[src/rtl/rvz_hazard_ctrl.sv]
// Scoreboard issue controller for riscv_zero: RAW/WAW/fence stalls and
// redirect flush windows between decode and execute.
module rvz_hazard_ctrl #(
  parameter int NREG      = 32,
  parameter int CNT_W     = 2,
  parameter int FLUSH_CYC = 2
) (
  input  logic        clk,
  input  logic        reset,
  input  logic        id_valid,
  input  logic [4:0]  id_rs1,
  input  logic [4:0]  id_rs2,
  input  logic        id_rs1_used,
  input  logic        id_rs2_used,
  input  logic [4:0]  id_rd,
  input  logic        id_wb_en,
  input  logic        id_fence,
  input  logic        ex_redirect,
  input  logic        wb_valid,
  input  logic [4:0]  wb_rd,
  output logic        issue,
  output logic        stall_if,
  output logic        stall_id,
  output logic        flush_if,
  output logic        flush_id,
  output logic        sb_busy,
  output logic        sb_err,
  output logic [31:0] stall_cycles
);

  typedef enum logic {RUN, FLUSH} state_t;

  localparam logic [CNT_W-1:0] CMAX = {CNT_W{1'b1}};

  state_t           state;
  logic [3:0]       fcnt;
  logic [CNT_W-1:0] cnt   [NREG];
  logic [CNT_W-1:0] cnt_n [NREG];
  logic             busy_n;
  logic             uflow;
  logic             run;
  logic             raw1;
  logic             raw2;
  logic             waw;
  logic             fen;
  logic             hazard;
  logic             inc;
  logic             dec;

  assign run    = (state == RUN);
  assign raw1   = id_rs1_used && id_rs1 != 5'd0 && cnt[id_rs1] != '0;
  assign raw2   = id_rs2_used && id_rs2 != 5'd0 && cnt[id_rs2] != '0;
  assign waw    = id_wb_en && id_rd != 5'd0 && cnt[id_rd] == CMAX;
  assign fen    = id_fence && sb_busy;
  assign hazard = run && id_valid && (raw1 || raw2 || waw || fen);

  // Outputs forced quiet while reset is held so the pipe sees no activity.
  assign stall_id = ~reset & hazard & ~ex_redirect;
  assign stall_if = stall_id;
  assign issue    = ~reset & id_valid & ~hazard & run & ~ex_redirect;
  assign flush_if = ~reset & (~run | ex_redirect);
  assign flush_id = flush_if;

  assign inc = issue && id_wb_en && id_rd != 5'd0;
  assign dec = wb_valid && wb_rd != 5'd0;

  always_comb begin
    cnt_n  = cnt;
    uflow  = 1'b0;
    busy_n = 1'b0;
    for (int r = 1; r < NREG; r++) begin
      if (inc && id_rd == 5'(r) && !(dec && wb_rd == 5'(r))) begin
        cnt_n[r] = cnt[r] + 1'b1;
      end else if (dec && wb_rd == 5'(r) && !(inc && id_rd == 5'(r))) begin
        if (cnt[r] == '0) uflow = 1'b1;
        else cnt_n[r] = cnt[r] - 1'b1;
      end
    end
    cnt_n[0] = '0;
    for (int r = 0; r < NREG; r++) begin
      busy_n = busy_n | (cnt_n[r] != '0);
    end
  end

  always_ff @(posedge clk or posedge reset) begin
    if (reset) begin
      state <= RUN;
      fcnt  <= 4'd0;
    end else begin
      unique case (state)
        RUN: begin
          if (ex_redirect) begin
            state <= FLUSH;
            fcnt  <= 4'(FLUSH_CYC);
          end
        end
        FLUSH: begin
          if (ex_redirect) begin
            fcnt <= 4'(FLUSH_CYC);
          end else if (fcnt == 4'd1) begin
            state <= RUN;
            fcnt  <= 4'd0;
          end else begin
            fcnt <= fcnt - 4'd1;
          end
        end
        default: state <= RUN;
      endcase
    end
  end

  always_ff @(posedge clk or posedge reset) begin
    if (reset) begin
      for (int r = 0; r < NREG; r++) cnt[r] <= '0;
      sb_busy      <= 1'b0;
      sb_err       <= 1'b0;
      stall_cycles <= 32'd0;
    end else begin
      cnt     <= cnt_n;
      sb_busy <= busy_n;
      if (uflow) sb_err <= 1'b1;
      if (stall_id && stall_cycles != 32'hFFFF_FFFF)
        stall_cycles <= stall_cycles + 32'd1;
    end
  end

endmodule

[config.mk]
export PLATFORM = asap7
export DESIGN_NAME = rvz_hazard_ctrl
export DESIGN_NICKNAME = d
export VERILOG_FILES = /design/src/rtl/rvz_hazard_ctrl.sv
export SDC_FILE = /design/constraint.sdc
export NUM_CORES = 1
export LEC_CHECK = 0
export BUFFER_PORTS_ARGS = -buffer_cell BUFx4_ASAP7_75t_R
export CAP_MARGIN = 20
export CORE_MARGIN = 1
export CORE_UTILIZATION = 60
export CORNER = TC
export CTS_CLUSTER_SIZE = 30
export DETAILED_ROUTE_END_ITERATION = 10
export PLACE_DENSITY = 0.88
export SLEW_MARGIN = 20
export SYNTH_ARGS = -nofsm -noshare
export SYNTH_HDL_FRONTEND = slang
export SYNTH_SLANG_ARGS = --single-unit
[constraint.sdc]
# times in ps, capacitances in fF
create_clock -name clk -period 1390 [get_ports clk]
set_input_delay 278 -clock clk [delete_from_list [all_inputs] [get_ports clk]]
set_output_delay 278 -clock clk [all_outputs]
set_load 10 [all_outputs]
[asap7_excerpts/config.mk]
# From asap7/config.mk (excerpt)
# The design's config.mk overrides what is set with ?=.
export DONT_USE_CELLS          = *x1p*_ASAP7* *xp*_ASAP7*
export DONT_USE_CELLS          += SDF* ICG*
export IO_PLACER_H             ?= M4
export IO_PLACER_V             ?= M5
export PLACE_DENSITY ?= 0.60
export MIN_ROUTING_LAYER       ?= M2
export MIN_CLK_ROUTING_LAYER   ?= M4
export MAX_ROUTING_LAYER       ?= M7
[asap7_excerpts/tech.lef]
# From asap7/lef/asap7_tech_1x_201209.lef (excerpt)
LAYER M2
  TYPE ROUTING ;
  DIRECTION HORIZONTAL ;
  WIDTH 0.018 ;
  PITCH 0.045 0.036 ;
END M2
LAYER M3
  TYPE ROUTING ;
  DIRECTION VERTICAL ;
  PITCH 0.036 ;
  WIDTH 0.018 ;
END M3
LAYER M4
  TYPE ROUTING ;
  DIRECTION HORIZONTAL ;
  PITCH 0.048 ;
  WIDTH 0.024 ;
END M4
LAYER M5
  TYPE ROUTING ;
  DIRECTION VERTICAL ;
  PITCH 0.048 ;
  WIDTH 0.024 ;
END M5
LAYER M6
  TYPE ROUTING ;
  DIRECTION HORIZONTAL ;
  PITCH 0.064 ;
  WIDTH 0.032 ;
END M6
LAYER M7
  TYPE ROUTING ;
  DIRECTION VERTICAL ;
  PITCH 0.064 ;
  WIDTH 0.032 ;
  TYPE ROUTING ;
  DIRECTION VERTICAL ;
END M7
# From asap7/lef/asap7sc7p5t_28_R_1x_220121a.lef (excerpt)
SITE asap7sc7p5t
  CLASS CORE ;
  SIZE 0.054 BY 0.270 ;
END asap7sc7p5t
[asap7_excerpts/setRC.tcl]
# From asap7/setRC.tcl (excerpt)
# kohm/um and fF/um, for estimates until the routed wires are extracted.
set_layer_rc -layer M2 -resistance 4.62311E-02 -capacitance 1.84542E-01
set_layer_rc -layer M3 -resistance 3.63251E-02 -capacitance 1.53955E-01
set_layer_rc -layer M4 -resistance 2.03083E-02 -capacitance 1.89434E-01
set_layer_rc -layer M5 -resistance 1.93005E-02 -capacitance 1.71593E-01
set_layer_rc -layer M6 -resistance 1.18619E-02 -capacitance 1.76146E-01
set_layer_rc -layer M7 -resistance 1.25311E-02 -capacitance 1.47030E-01
set_wire_rc -signal -resistance 3.23151E-02 -capacitance 1.73323E-01
set_wire_rc -clock -resistance 5.13971E-02 -capacitance 1.44549E-01
[asap7_excerpts/cells.lib]
/* An excerpt, not the whole library; the values are those that the flow read. It holds, for a
   selection of cell families, the type with the most instances after synthesis of the first run.
   Some cells of the worst setup path after layout of the first run are included. Delay tables are
   given for some arcs of that path. All files have the units and conditions of the first.
   Everything else is left out. */
/* asap7/lib/NLDM/asap7sc7p5t_INVBUF_RVT_TT_nldm_220122.lib.gz */
library (asap7sc7p5t_INVBUF_RVT_TT_nldm_211120) {
  delay_model : table_lookup;
  capacitive_load_unit (1,ff);
  leakage_power_unit : "1pW";
  time_unit : "1ps";
  voltage_unit : "1V";
  input_threshold_pct_fall : 50;
  input_threshold_pct_rise : 50;
  nom_temperature : 25;
  nom_voltage : 0.7;
  output_threshold_pct_fall : 50;
  output_threshold_pct_rise : 50;
  slew_lower_threshold_pct_fall : 10;
  slew_lower_threshold_pct_rise : 10;
  slew_upper_threshold_pct_fall : 90;
  slew_upper_threshold_pct_rise : 90;
  operating_conditions (PVT_0P7V_25C) {
    process : 1;
    temperature : 25;
    voltage : 0.7;
  }
  lu_table_template (delay_template_7x7_x1) {
    variable_1 : input_net_transition;
    variable_2 : total_output_net_capacitance;
  }
  cell (BUFx4_ASAP7_75t_R) {
    area : 0.10206;
    pin (Y) {
      direction : output;
      function : "A";
      timing () {
        related_pin : "A";
        timing_sense : positive_unate;
        timing_type : combinational;
        cell_rise (delay_template_7x7_x1) {
          index_1 ("5, 10, 20, 40, 80, 160, 320");
          index_2 ("2.88, 5.76, 11.52, 23.04, 46.08, 92.16, 184.32");
          values ( \
            "23.7587, 27.5835, 34.109, 46.0553, 69.2477, 115.287, 207.132", \
            "25.4088, 29.4016, 35.8348, 47.7925, 71.0026, 117.017, 208.998", \
            "28.9771, 32.7854, 39.2986, 51.2578, 74.4463, 120.468, 212.361", \
            "35.6106, 39.4194, 45.9622, 57.8366, 80.9503, 126.823, 218.753", \
            "45.6689, 49.6695, 56.3117, 68.2579, 91.2404, 137.248, 229.125", \
            "59.2667, 63.6185, 70.3686, 82.6114, 105.562, 151.419, 242.973", \
            "76.7032, 81.6944, 89.2514, 101.57, 124.54, 170.265, 262.29" \
          );
        }
      }
    }
    pin (A) {
      direction : input;
      capacitance : 0.538751;
    }
  }
  cell (INVx1_ASAP7_75t_R) {
    area : 0.04374;
    leakage_power () {
      value : 51.1588;
    }
    pin (Y) {
      direction : output;
      function : "!A";
    }
    pin (A) {
      direction : input;
      capacitance : 0.619928;
    }
  }
}
/* asap7/lib/NLDM/asap7sc7p5t_SEQ_RVT_TT_nldm_220123.lib */
library (asap7sc7p5t_SEQ_RVT_TT_nldm_220123) {
  cell (DFFASRHQNx1_ASAP7_75t_R) {
    area : 0.37908;
    leakage_power () {
      value : 288.555;
    }
    pin (QN) {
      direction : output;
      function : "IQN";
    }
    pin (CLK) {
      direction : input;
      capacitance : 0.462899;
    }
    pin (D) {
      direction : input;
      capacitance : 0.561679;
    }
    pin (RESETN) {
      direction : input;
      capacitance : 0.73979;
    }
    pin (SETN) {
      direction : input;
      capacitance : 1.07945;
    }
    ff (IQN,IQNN) {
      clear : "!SETN";
      clocked_on : "CLK";
      next_state : "!D";
      preset : "!RESETN";
    }
  }
}
/* asap7/lib/NLDM/asap7sc7p5t_SIMPLE_RVT_TT_nldm_211120.lib.gz */
library (asap7sc7p5t_SIMPLE_RVT_TT_nldm_211120) {
  lu_table_template (delay_template_7x7_x1) {
    variable_1 : input_net_transition;
    variable_2 : total_output_net_capacitance;
  }
  cell (AND3x1_ASAP7_75t_R) {
    area : 0.08748;
    leakage_power () {
      value : 100.76;
    }
    pin (Y) {
      direction : output;
      function : "(A * B * C)";
    }
    pin (A) {
      direction : input;
      capacitance : 0.589755;
    }
    pin (B) {
      direction : input;
      capacitance : 0.553015;
    }
    pin (C) {
      direction : input;
      capacitance : 0.55229;
    }
  }
  cell (NAND2x1_ASAP7_75t_R) {
    area : 0.08748;
    pin (Y) {
      direction : output;
      function : "(!A) + (!B)";
      timing () {
        related_pin : "A";
        timing_sense : negative_unate;
        timing_type : combinational;
        cell_rise (delay_template_7x7_x1) {
          index_1 ("5, 10, 20, 40, 80, 160, 320");
          index_2 ("0.72, 1.44, 2.88, 5.76, 11.52, 23.04, 46.08");
          values ( \
            "10.3771, 13.3413, 19.1228, 30.5845, 53.379, 98.8811, 189.833", \
            "12.0925, 15.154, 20.9162, 32.3863, 55.2153, 100.62, 191.583", \
            "15.7507, 18.7545, 24.5881, 36.0576, 58.8838, 104.254, 195.214", \
            "21.3315, 25.3203, 32.1452, 43.7216, 66.2966, 111.945, 202.613", \
            "29.1912, 34.8475, 43.9521, 58.3469, 81.6269, 126.7, 217.199", \
            "40.4332, 48.1528, 60.5689, 80.4883, 110.823, 157.212, 247.532", \
            "57.4361, 67.6185, 84.5849, 111.54, 153.242, 214.379, 309.309" \
          );
        }
      }
    }
    pin (A) {
      direction : input;
      capacitance : 0.990183;
    }
    pin (B) {
      direction : input;
      capacitance : 0.990331;
    }
  }
  cell (NOR2x2_ASAP7_75t_R) {
    area : 0.1458;
    pin (Y) {
      direction : output;
      function : "(!A * !B)";
      timing () {
        related_pin : "B";
        timing_sense : negative_unate;
        timing_type : combinational;
        cell_fall (delay_template_7x7_x1) {
          index_1 ("5, 10, 20, 40, 80, 160, 320");
          index_2 ("1.44, 2.88, 5.76, 11.52, 23.04, 46.08, 92.16");
          values ( \
            "7.57852, 10.0167, 14.8267, 24.2517, 43.0262, 80.4816, 155.398", \
            "9.17407, 11.6296, 16.5004, 25.9813, 44.7766, 82.1907, 157.094", \
            "11.8038, 14.945, 20.0166, 29.4381, 48.2054, 85.619, 160.568", \
            "15.4181, 19.7415, 26.3428, 36.6075, 55.2911, 92.6431, 167.442", \
            "20.3562, 26.1443, 35.2838, 48.8873, 69.9344, 107.437, 181.927", \
            "27.1927, 35.0518, 47.4939, 66.1956, 94.2054, 136.107, 210.979", \
            "36.7279, 47.3142, 63.9741, 89.743, 127.333, 184.934, 269.099" \
          );
        }
      }
    }
    pin (A) {
      direction : input;
      capacitance : 1.93079;
    }
    pin (B) {
      direction : input;
      capacitance : 2.05083;
    }
  }
}
# Word-level counts from Yosys, hierarchy flattened
# Cells that the tools add are included.
# classes
n_bitwise,45
n_addsub,64
muxes,203
magnitude_cmp,3
n_reduce_logical,270
eq_ne,66
# op_table
operator,n
$mux W2,99
$eq A5 B5 Y1 const B,32
$logic_and A1 B1 Y1,137
$mux W1,96
$eq A5 B4 Y1 const B,16
$reduce_bool A2 Y1,33
$add A2 B1 Y2 const B,31
$logic_not A1 Y1,62
$logic_not A2 Y1,31
$sub A2 B1 Y2 const B,31
$eq A5 B3 Y1 const B,8
$add A32 B1 Y32 const B,1
$ne A32 B32 Y1 const B,1
$or A1 B1 Y1,31
$bmux W2 S5,3
$eq A5 B2 Y1 const B,4
$reduce_bool A5 Y1,4
$ge A6 B6 Y1 const B,3
$not A5 Y6,3
$mux W4,3
$eq A5 B1 Y1 const B,2
$pmux W4 S2,1
$and A1 B1 Y1,7
$eq A4 B1 Y1 const B,1
6 further kinds,11
# word_totals
regBits,101
out_inout_bits,39
wordCells,687

# Depth between registers and ports, before layout
# Gate-level depths: netlist of the first run.
# logic_depth
depth_word,111
ltp_mapped,17
ltp_nobuf,12

# Worst setup path after synthesis of the first run
# Ideal clock, no wire load.
# synth_path
path_type,input -> output
startpoint,input port reset
endpoint,output port stall_if
path_buffers,2
path_slack_ps,297.2
stages,5
t_required_ps,1112.0
t_arrival_ps,814.8
cell_sequence,INVx1 AND4x1 BUFx2 AND2x2 BUFx2
# synth_between
elab_chain_cells,3
# synth_rtl
element,line,source
"start, declared",9,"input logic reset,"
$not A1 Y1,58,assign stall_id = ~reset & hazard & ~ex_redirect;
$and A1 B1 Y1 (2 in a row),58,
"end, declared",22,"output logic stall_if,"
# No other way between the ends.

# Final worst setup path of the first run
# layout_path
startpoint,input port id_rd[1]
endpoint,output port stall_id
# layout_between
elab_chain_cells,11
word_cells_on_any_way,13
cone_classes,eq/ne: 1; mux: 3; bitwise: 3; reduce/logical: 6
# layout_rtl
element,line,source
"start, declared",15,"input logic [4:0] id_rd,"
$not A5 Y6 (not written as such),53,assign waw = id_wb_en && id_rd != 5'd0 && cnt[id_rd] == CMAX;
$bmux W2 S5,53,
$mux W2 (not written as such) (2 in a row),53,
$eq A2 B2 Y1,53,
$logic_and A1 B1 Y1 (*),53,
$logic_or A1 B1 Y1 (*) (2 in a row),55,assign hazard = run && id_valid && (raw1 || raw2 || waw || fen);
$logic_and A1 B1 Y1 (*),55,
$and A1 B1 Y1 (*) (2 in a row),58,
"end, declared",23,"output logic stall_id,"
# Every way passes the cells marked *; elsewhere a longest branch is shown, timed or not. The select of a mux whose other input is x is not followed.

# The excerpt's cells in the synthesized netlist of the first run
# synth_cells_by_type
lib_cell,n,total_area_um2
INVx1,120,5.249
DFFASRHQNx1,101,38.287
AND3x1,74,6.474
NAND2x1,70,6.124
NOR2x2,1,0.146
other types (39),630,69.313
all cells,996,125.592

# Cell delays on the worst setup path of the routed design of the first run
# Loads are pin plus wire capacitance. Wire resistance can move a delay away from a plain table lookup.
# layout_launch
path_type,input -> output
port_arrival_ps,278.0
# layout_path_arcs
lib_cell,arc,edges,input_wire_delay_ps,input_transition_ps,fanout,load_cap_fF,cell_delay_ps,t_out_ps
BUFx4,A->Y,rise->rise,0.1,0.2,69,59.25,67.1,345.2
NOR2x2,B->Y,rise->fall,23.9,167.4,7,4.88,44.2,413.3
NAND2x1,A->Y,fall->rise,0.2,51.9,4,3.23,37.1,450.6
AND3x4,C->Y,rise->rise,0.2,43.0,9,6.65,40.0,490.8
AND4x1,A->Y,rise->rise,0.8,23.7,1,0.54,30.1,521.6
AO22x1,B2->Y,rise->rise,0.0,12.9,3,2.86,32.5,554.2
AO211x2,C->Y,rise->rise,0.3,31.1,41,33.00,88.6,643.1
AND2x2,B->Y,rise->rise,10.7,165.0,2,1.54,45.4,699.1
BUFx4,A->Y,rise->rise,0.2,16.5,1,10.17,36.1,735.4
# layout_path_end
t_arrival_ps,736.3
t_required_ps,1112.0
path_slack_ps,375.7

==> results_dict.tcl, run 1 <==
set metrics [dict create \
    die-area_sq_um 271 \
    port_buffers 67 \
    place_area_sq_um 135 \
    clk_latency_ps 71 \
    setup_viol 0 \
    rows 53 \
    ctsResizeCount 0 \
    chipWidth_um 16.5 \
    synth_simple_gate_area_share_pct 30.6 \
    diodes 0 \
    hp-class "flop to flop" \
    wl_per_cell_um 2.50 \
    synthAdderAreaFrac_pct 0.104 \
    maxCapViolCount 0 \
    seqPwrFrac_pct 42.3 \
    hold_start "stall_cycles[31]" \
    ir_drop_v 0.000576 \
    synth_compound_area_share_pct 27.3 \
    worstMarginPinSlew_ps 235 \
    end_kind "primary output" \
    core_region_area_sq_um 206 \
    synth_seq_cells 101 \
    grt-ovfl-total 0 \
    grt_usage_pct 13.7 \
    h-tree-depth 3 \
    r2r_cells 13 \
    timing.clock.skew_ps 7.26 \
    drt_iter0_markers 440 \
    clkTransAtPathRegs_ps 33 \
    comb_power_share_pct 33.9 \
    clkSinkCount 101 \
    synthArstFlopShare_pct 100 \
    hold_path_end "stall_cycles[31]" \
    vias 10500 \
    ys_seq_area_share_pct 30.5 \
    timing.final.crit_share_pct 73.0 \
    cts_tree "done" \
    synth_xor_area_share_pct 2.94 \
    final_antenna_net_count 0 \
    cts_root_buf "BUFx4" \
    p_per_area_nw_per_um2 1590 \
    grt_max_degree 70 \
    stdcell_area_sq_um 137 \
    synth_area_per_cell_sq_um 0.126 \
    wl_um 3060 \
    whs_ps 56.6 \
    grt_pass1_vias 8951 \
    p_sw_w 0.0000951 \
    crit_arrival_ps 736 \
    place.gp.congestion 0.655 \
    cts_setup_buffers 0 \
    start_util_pct 60.9 \
    place_inst 1208 \
    syn_area_sq_um 126 \
    fin_nets 1142 \
    ioPinCount 68 \
    swShare_pct 43.8 \
    min_path_cells 1 \
    worstSetupPathType "primary input to primary output" \
    drt_pass1_iterations 6 \
    finalMaxSlewViolations 0 \
    slew-limit-headroom_pct 26.7 \
    dp_hpwl_um 2420 \
    p_leak_nw 106 \
    synth_cells 996 \
    fmax_mhz 986 \
    hold_viol 0 \
    drive_gt1_share_pct 27.8 \
    worstSetupStartpointType "primary input" \
    yosysUniqueCellTypes 44 \
    final_cells 1224 \
    fillers 1050 \
    rrSetupSlack_ps 706 \
    cts_buffers 9 \
    synth_comb_area_leader "simple AND/OR/NAND/NOR gates" \
    area_growth_pct 8.93 \
    grt_first_pass_wirelength_um 4710 \
    critPathRequiredTime_ps 1112 \
    dp_worst_setup_slack_ps 398 \
    p_int_w 0.000122 \
    final_cell_mix "INVx1 (119), DFFASRHQNx1 (101), TIEHIx1 (101)" \
    cts_buffer_depth 2 \
    finalWorstSetupSlack_ps 376 \
    run_status "finished, final reports clean" \
    grt_setup_unrepaired "no" \
    vias_per_cell 8.57 \
    period_needed_ps 1014 \
    die_h_um 16.5 \
    r2r-end "sb_busy" \
    rr_startpoint "cnt[40]" \
    hold_buffers 0 \
    tns_ps 0 \
    drc 0 \
    layout_commonest_cell "INVx1" \
    p_clk_share_pct 23.8 \
    ys.flop_type "DFFASRHQNx1" \
    yosys_warnings 1 \
    crit_fanout 69 \
]
## critical path, cell delays in order
cell and delay, ps:
BUFx4 67, NOR2x2 44, NAND2x1 37, AND3x4 40, AND4x1 30, AO22x1 33, AO211x2 89, AND2x2 45
BUFx4 36
## power by group through the flow
stage / sequential [W] / combinational (W) / clock, W
6_report: 0.0000917 / 0.0000736 / 0.0000516
5_1_grt: 0.0000922 / 0.0000760 / 0.0000540
2_1_floorplan: 0.0000863 / 0.0000692 / 0
4_1_cts: 0.0000911 / 0.0000726 / 0.0000516
3_5_place_dp: 0.0000934 / 0.0000724 / 0
3_3_place_gp: 0.0000932 / 0.0000717 / 0
## area by class of cell
class                   count  area [sq um]  area share [%]
multi-input cells         708          76.5            56.0
flip-flops and latches    101          38.3            28.0
repair buffers             69          7.01            5.13
inverters                 123          5.45            3.99
tie cells                 101          4.42            3.23
well taps                 106          3.09            2.26
clock inverters             7          1.08           0.789
clock buffers               9         0.919           0.671
## registers in the layout, summed over array words and instances (netlist names)
signal,flops
sb_busy,1
fcnt,4
stall_cycles,32
sb_err,1
cnt,62
state,1
## synth_stat cells (all sizes together), types with 12 or more instances
library cell | count | share of area [%]
DFFASRHQN | 101 | 30
OR4 | 37 | 3.0
OR3 | 44 | 3.1
OAI21 | 32 | 3.0
NOR2 | 36 | 2.6
AOI21 | 35 | 3.3
AND4 | 26 | 2.1
AND2 | 58 | 4.0
BUF | 63 | 4.2
AOI211 | 16 | 2.2
OA211 | 49 | 4.6
AND3 | 75 | 5.3
OR5 | 24 | 2.2
OR2 | 19 | 1.3
AO221 | 12 | 1.4
OA21 | 44 | 3.6
XNOR2 | 22 | 2.8
INV | 123 | 4.3
AO21 | 41 | 2.9
NAND2 | 70 | 4.9
## how the worst max path moves through the flow
| stage | start | end | slack [ps] | cells past startpoint |
|---|---|---|---|---|
| final | id_rd[1] | stall_id | 376 | 9 |
| after CTS | id_rd[1] | stall_id | 398 | 9 |
| after detailed placement | id_rd[1] | stall_id | 398 | 9 |
| after floorplan | reset | stall_if | 297 | 5 |
| after global placement | id_rd[1] | stall_if | 403 | 9 |
| after global routing | id_rd[1] | stall_if | 371 | 9 |
## cells by family after synthesis
family                   Yosys count
flip-flops                       101
other                              1
AND/OR/NAND/NOR                  407
AO/OA/AOI/OAI                    277
XOR/XNOR                          23
buffers and inverters            186
adder cells (fa/ha/maj)            1
## layer usage
metal	GRT usage, %	wire length [um]
M7	0	0
M6	0	0
M5	2.61	73
M4	4.91	527
M3	27.3	1480
M2	32.6	982
## per-stage QoR
stage / total power [W] / utilization [%]
detailed placement: 0.000166 / 65.3
global route: 0.000222 / 66.3
global placement: 0.000165 / 65.3
CTS: 0.000215 / 66.3
finish: 0.000217 / 66.3
floorplan: 0.000156 / -
(Power assumes the default switching activity.)
==> run 2, diff against run 1 <==
- ABC_AREA: unset -> 1
- CORE_UTILIZATION: 60 -> 57
- PLACE_DENSITY: 0.88 -> 0.87
- clock period: 1390 -> 900 ps (I/O delays scaled with it)
==> run 2 against run 1 <==
Against the previous run: synthesized cell count up 45%; sequential share of layout area down 6.0 points; clock skew up 2.1 ps; sequential power up 50%; die area up 31%; hold slack better by 5.3 ps; clock-buffer cell count unchanged; critical path depth up 3; routed wire length up 23%; critical endpoint is now stall_if; largest power group is now combinational logic.
==> results_dict.tcl, run 2 <==
set metrics [dict create \
    multiInputGateArea_sq_um 106 \
    finalMaxSlewViolations 0 \
    layout_commonest_cell "INVx1" \
    ir_drop_v 0.00107 \
    wl_um 3780 \
    ioPinCount 68 \
    ys.flop_type "DFFASRHQNx1" \
    cts_setup_buffers 0 \
    grt_max_degree 62 \
    synth_seq_cells 101 \
    grt_pass1_vias 11300 \
    crit_arrival_ps 579 \
    final_antenna_net_count 0 \
    die_h_um 18.8 \
    slew-limit-headroom_pct 27.8 \
    grt_usage_pct 12.8 \
    die-area_sq_um 355 \
    end_kind "primary output" \
    yosysTopAreaCellShare_pct 23.7 \
    synth_cells 1446 \
    hold_viol 0 \
    grt-ovfl-total 0 \
    p_per_area_nw_per_um2 2200 \
    drive_gt1_share_pct 14.9 \
    period_needed_ps 759 \
    yosys_warnings 1 \
    clkSinkCount 101 \
    crit_fanout 30 \
    grt_setup_unrepaired "no" \
    tns_ps 0 \
    wl_per_cell_um 2.21 \
    drt_iter0_markers 257 \
    worstSetupPathType "primary input to primary output" \
    hold_buffers 0 \
    area_growth_pct 7.87 \
    setup_viol 0 \
    fillers 1405 \
    ctsResizeCount 0 \
    run_status "finished, final reports clean" \
    drt_pass1_iterations 4 \
    cts_root_buf "BUFx4" \
    vias_per_cell 7.44 \
    regArea_sq_um 38.3 \
    vias 12700 \
    fmax_mhz 1320 \
    fin_nets 1612 \
    dp_hpwl_um 3050 \
    h-tree-depth 3 \
    synthArstFlopShare_pct 100 \
    clk_latency_ps 75 \
    cts_tree "done" \
    hp-class "flop to flop" \
    synth_common_cells "INVx1 (262), NOR2x1 (218), NAND2x1 (211)" \
    port_buffers 67 \
    maxCapViolCount 0 \
    critPathRequiredTime_ps 720 \
    final_cell_mix "INVx1 (261), NOR2x1 (218), NAND2x1 (211)" \
    p_leak_nw 133 \
    drc 0 \
    largest_reg_flops 62 \
    ys_seq_area_share_pct 23.7 \
    start_util_pct 57.6 \
    yosysMostFrequentCell "INVx1" \
    yosysUniqueCellTypes 42 \
    reg_top3 "cnt: 62 flops, stall_cycles: 32 flops, fcnt: 4 flops" \
    place_inst 1696 \
    cts_buffer_depth 2 \
    core_region_area_sq_um 281 \
    clkTransAtPathRegs_ps 42 \
    cts_buffers 9 \
    place.gp.congestion 0.667 \
    synth_area_per_cell_sq_um 0.112 \
    timing.clock.skew_ps 9.38 \
    ys_top_cells_by_area "DFFASRHQNx1 (24%), NOR2x1 (12%), NAND2x1 (11%)" \
    rows 62 \
    timing.final.crit_share_pct 84.3 \
    regMostFlops "cnt" \
    worstMarginPinSlew_ps 231 \
    diodes 0 \
    worstSetupStartpointType "primary input" \
    syn_area_sq_um 162 \
    final_cells 1712 \
    grt_first_pass_wirelength_um 5870 \
    chipWidth_um 18.8 \
    yosysTopAreaCell "DFFASRHQNx1" \
]
run 2: final timing paths:
kind | startpoint | to | slack [ps] | depth (start not counted)
max reg2reg | cnt[10] | sb_busy | 324 | 18
min reg2reg | stall_cycles[19] | stall_cycles[19] | 62 | 1
max in group asynchronous | reset | sb_busy | 598 | 3
max | id_rd[0] | stall_if | 141 | 12
min in group asynchronous | reset | stall_cycles[28] | 129 | 2
min | stall_cycles[19] | stall_cycles[19] | 62 | 1
run 2: kinds of logic after synthesis:
family | Yosys count | share of synthesized area, %
AND/OR/NAND/NOR | 661 | 38.4
flip-flops | 101 | 23.7
other | 1 | 0.0270
buffers and inverters | 320 | 11.0
XOR/XNOR | 23 | 2.28
AO/OA/AOI/OAI | 340 | 24.7
run 2: layout make-up:
cell class / instances / share of cell area (%)
multi-input combinational: 1024 / 60.6
sequential: 101 / 21.9
inverter: 271 / 6.93
timing repair buffer: 75 / 4.35
tie: 101 / 2.53
tap: 124 / 2.07
clock inverter: 7 / 1.07
clock buffer: 9 / 0.526
run 2: metrics by stage:
step	power (W)	setup slack, ps	hold slack (ps)	area [sq um]	utilization, %
2_1_floorplan	0.000279	162	59.5	166	-
3_3_place_gp	0.000301	158	62.4	172	61.1
3_5_place_dp	0.000302	152	64.7	172	61.1
4_1_cts	0.000381	153	62.9	175	62.1
5_1_grt	0.000394	128	65.3	175	62.1
6_report	0.000383	141	61.9	175	62.1
run 2: worst max-delay path, stage by stage:
cell and delay (ps):
BUFx4 41, INVx4 58, NOR2x2 43, NAND2x1 28, AOI21x1 16, NOR2x1 16
NAND2x1 13, AOI21x1 15, NOR3x1 26, NOR3x2 25, NOR2x1 42, BUFx4 55
run 2: report_power, final:
part	total, W	internal (W)	switching (W)
Combinational	0.000164	0.0000537	0.000110
Sequential	0.000138	0.000114	0.0000244
Clock	0.0000814	0.0000249	0.0000565
Total	0.000383	0.000192	0.000191
run 2: metal layers:
metal  global-route usage (%)  wire length (um)  vias to the layer above
M7                          0                 0                        -
M6                          0                 3                        0
M5                       2.25                83                        7
M4                       3.77               620                      102
M3                       26.5              1880                     1062
M2                       29.6              1190                     6827
M1                          -                 -                     4731
==> run 3, diff against run 2 <==
- CORE_UTILIZATION: 57 -> 60
- clock period: 900 -> 710 ps (I/O delays scaled with it)
==> run 3 against run 2 <==
Against the previous run: first-iteration DRC count is 27% higher; design area up 0.43%; clock-buffer cell count is the same; worst setup slack worse by 85 ps; critical path depth shrank 1; final cell count increased by 0.18%; critical path type unchanged; critical endpoint unchanged; largest cell class unchanged.
==> results_dict.tcl, run 3 (synthesis gave the netlist of run 2 again) <==
set metrics [dict create \
    largest_reg_flops 62 \
    cts_buffers 9 \
    vias_per_cell 7.30 \
    die_h_um 18.4 \
    rr_startpoint "cnt[28]" \
    drt_pass1_iterations 4 \
    wl_per_cell_um 2.17 \
    worstMarginPinSlew_ps 184 \
    cts_tree "done" \
    place_inst 1699 \
    regArea_sq_um 38.3 \
    grt-ovfl-total 0 \
    hold_viol 0 \
    hold_start "stall_cycles[19]" \
    rrSetupSlack_ps 137 \
    final_cells 1715 \
    p_leak_nw 135 \
    start_util_pct 61.0 \
    h-tree-depth 3 \
    critical_path.max_stage_delay_ps 54 \
    ioPinCount 68 \
    p_clk_share_pct 22.0 \
    layout_commonest_cell "INVx1" \
    swShare_pct 49.9 \
    end_kind "primary output" \
    wl_um 3720 \
    multiInputGateArea_sq_um 106 \
    crit_arrival_ps 512 \
    cts_buffer_depth 2 \
    maxCapViolCount 0 \
    core_region_area_sq_um 265 \
    crit_chain "BUFx4 > BUFx6f > NOR2x1 > AND2x2 > INVx1 > OA21x2 > INVx1 > NOR3x1 > NOR3x2 > NOR2x1 > BUFx4" \
    setup_viol 0 \
    comb_power_share_pct 42.4 \
    area_growth_pct 8.34 \
    r2r-end "sb_busy" \
    timing.clock.skew_ps 7.71 \
    min_path_cells 1 \
    vias 12500 \
    fillers 1365 \
    fin_nets 1619 \
    cts_setup_buffers 0 \
    diodes 0 \
    slew-limit-headroom_pct 42.4 \
    crit_buf_inv 5 \
    run_status "finished, final reports clean" \
    stdcell_area_sq_um 175 \
    seqPwrFrac_pct 35.6 \
    grt_setup_unrepaired "no" \
    grt_first_pass_wirelength_um 5770 \
    ctsResizeCount 0 \
    crit_fanout 32 \
    rows 60 \
    ir_drop_v 0.00134 \
    dp_hpwl_um 3050 \
    drt_iter0_markers 326 \
    p_int_w 0.000246 \
    grt_usage_pct 13.2 \
    final_antenna_net_count 0 \
    reg_top3 "cnt: 62 flops, stall_cycles: 32 flops, fcnt: 4 flops" \
    drive_gt1_share_pct 15.3 \
    tns_ps 0 \
    die-area_sq_um 339 \
    cp_top_family "simple AND/OR/NAND/NOR gates" \
    place.gp.congestion 0.646 \
    grt_pass1_vias 11200 \
    regMostFlops "cnt" \
    final_cell_mix "INVx1 (261), NOR2x1 (218), NAND2x1 (211)" \
    drc 0 \
    cts_root_buf "BUFx4" \
    timing.final.crit_share_pct 92.1 \
    p_sw_w 0.000245 \
    port_buffers 67 \
    fmax_mhz 1530 \
    hp-class "flop to flop" \
    critPathRequiredTime_ps 568 \
    place_area_sq_um 172 \
    crit_slowest_cell "BUFx4" \
    worstSetupStartpointType "primary input" \
    chipWidth_um 18.4 \
    clkTransAtPathRegs_ps 39 \
    worstSetupPathType "primary input to primary output" \
    hold_buffers 0 \
    clkSinkCount 101 \
    p_per_area_nw_per_um2 2800 \
    r2r_cells 20 \
    grt_max_degree 102 \
    finalMaxSlewViolations 0 \
    period_needed_ps 654 \
    clk_latency_ps 74 \
    hold_path_end "stall_cycles[19]" \
]
run 3: cell types whose count changed in the layout (fill, tap and decap cells not counted), sizes merged:
cell	change
BUF	+7
run 3: worst max-delay path by stage:
stage | from | to | slack [ps] | cells past startpoint
floorplan | reset | stall_if | 48 | 5
detailed placement | id_rd[3] | sb_busy | 34 | 21
finish | id_rd[0] | stall_if | 56 | 11
global route | id_rd[0] | stall_if | 46 | 11
global placement | id_rd[3] | sb_busy | 43 | 21
CTS | id_rd[0] | stall_id | 71 | 11
run 3: cell type report:
type                    count  share of cell area [%]
inverters                 271                    6.90
multi-input cells        1024                    60.3
tie cells                 101                    2.52
flip-flops and latches    101                    21.8
repair buffers             82                    4.82
clock buffers               9                   0.524
clock inverters             7                    1.08
well taps                 120                    2.00
run 3: stage by stage:
stage	utilization (%)	worst slack (ps)	hold WS [ps]	total power (W)
3_5_place_dp	65.1	34.0	62.1	0.000384
4_1_cts	66.1	71.1	60.3	0.000489
5_1_grt	66.1	46.2	62.4	0.000505
2_1_floorplan	-	47.7	59.5	0.000353
3_3_place_gp	65.1	43.3	62.5	0.000381
6_report	66.1	56.0	59.5	0.000491
run 3: power by group through the flow:
stage	registers (W)	logic (W)	clock network, W
after floorplan	0.000166	0.000187	0
after detailed placement	0.000179	0.000206	0
after global placement	0.000178	0.000203	0
after CTS	0.000174	0.000206	0.000108
after global routing	0.000176	0.000216	0.000113
final	0.000175	0.000208	0.000108
run 3: per-layer routing:
metal | routed length, um | share of wire (%) | vias to the layer above | GRT usage [%]
M2 | 1190 | 32 | 6652 | 30.4
M3 | 1880 | 51 | 1032 | 27.6
M4 | 560 | 15 | 85 | 3.80
M6 | 0 | 0 | 0 | 0
M7 | 0 | 0 | - | 0
M5 | 84 | 2.3 | 2 | 2.56
M1 | - | - | 4744 | -
run 3: worst register-to-register path, stage by stage, from the launching register on:
cell and delay, ps:
DFFASRHQNx1 86, NAND2x1 48, INVx1 28, OAI22x1 19, OAI21x1 14, NAND2x1 22, INVx1 14, OAI21x1 15
NAND2x1 14, NAND3x1 27, NOR3x1 21, BUFx3 51, NAND2x2 40, OAI21x1 26, NOR2x1 18, NOR2x1 20
NOR2x2 16, NOR2x1 13, NAND2x1 19, NOR3x1 21, NAND3x1 21
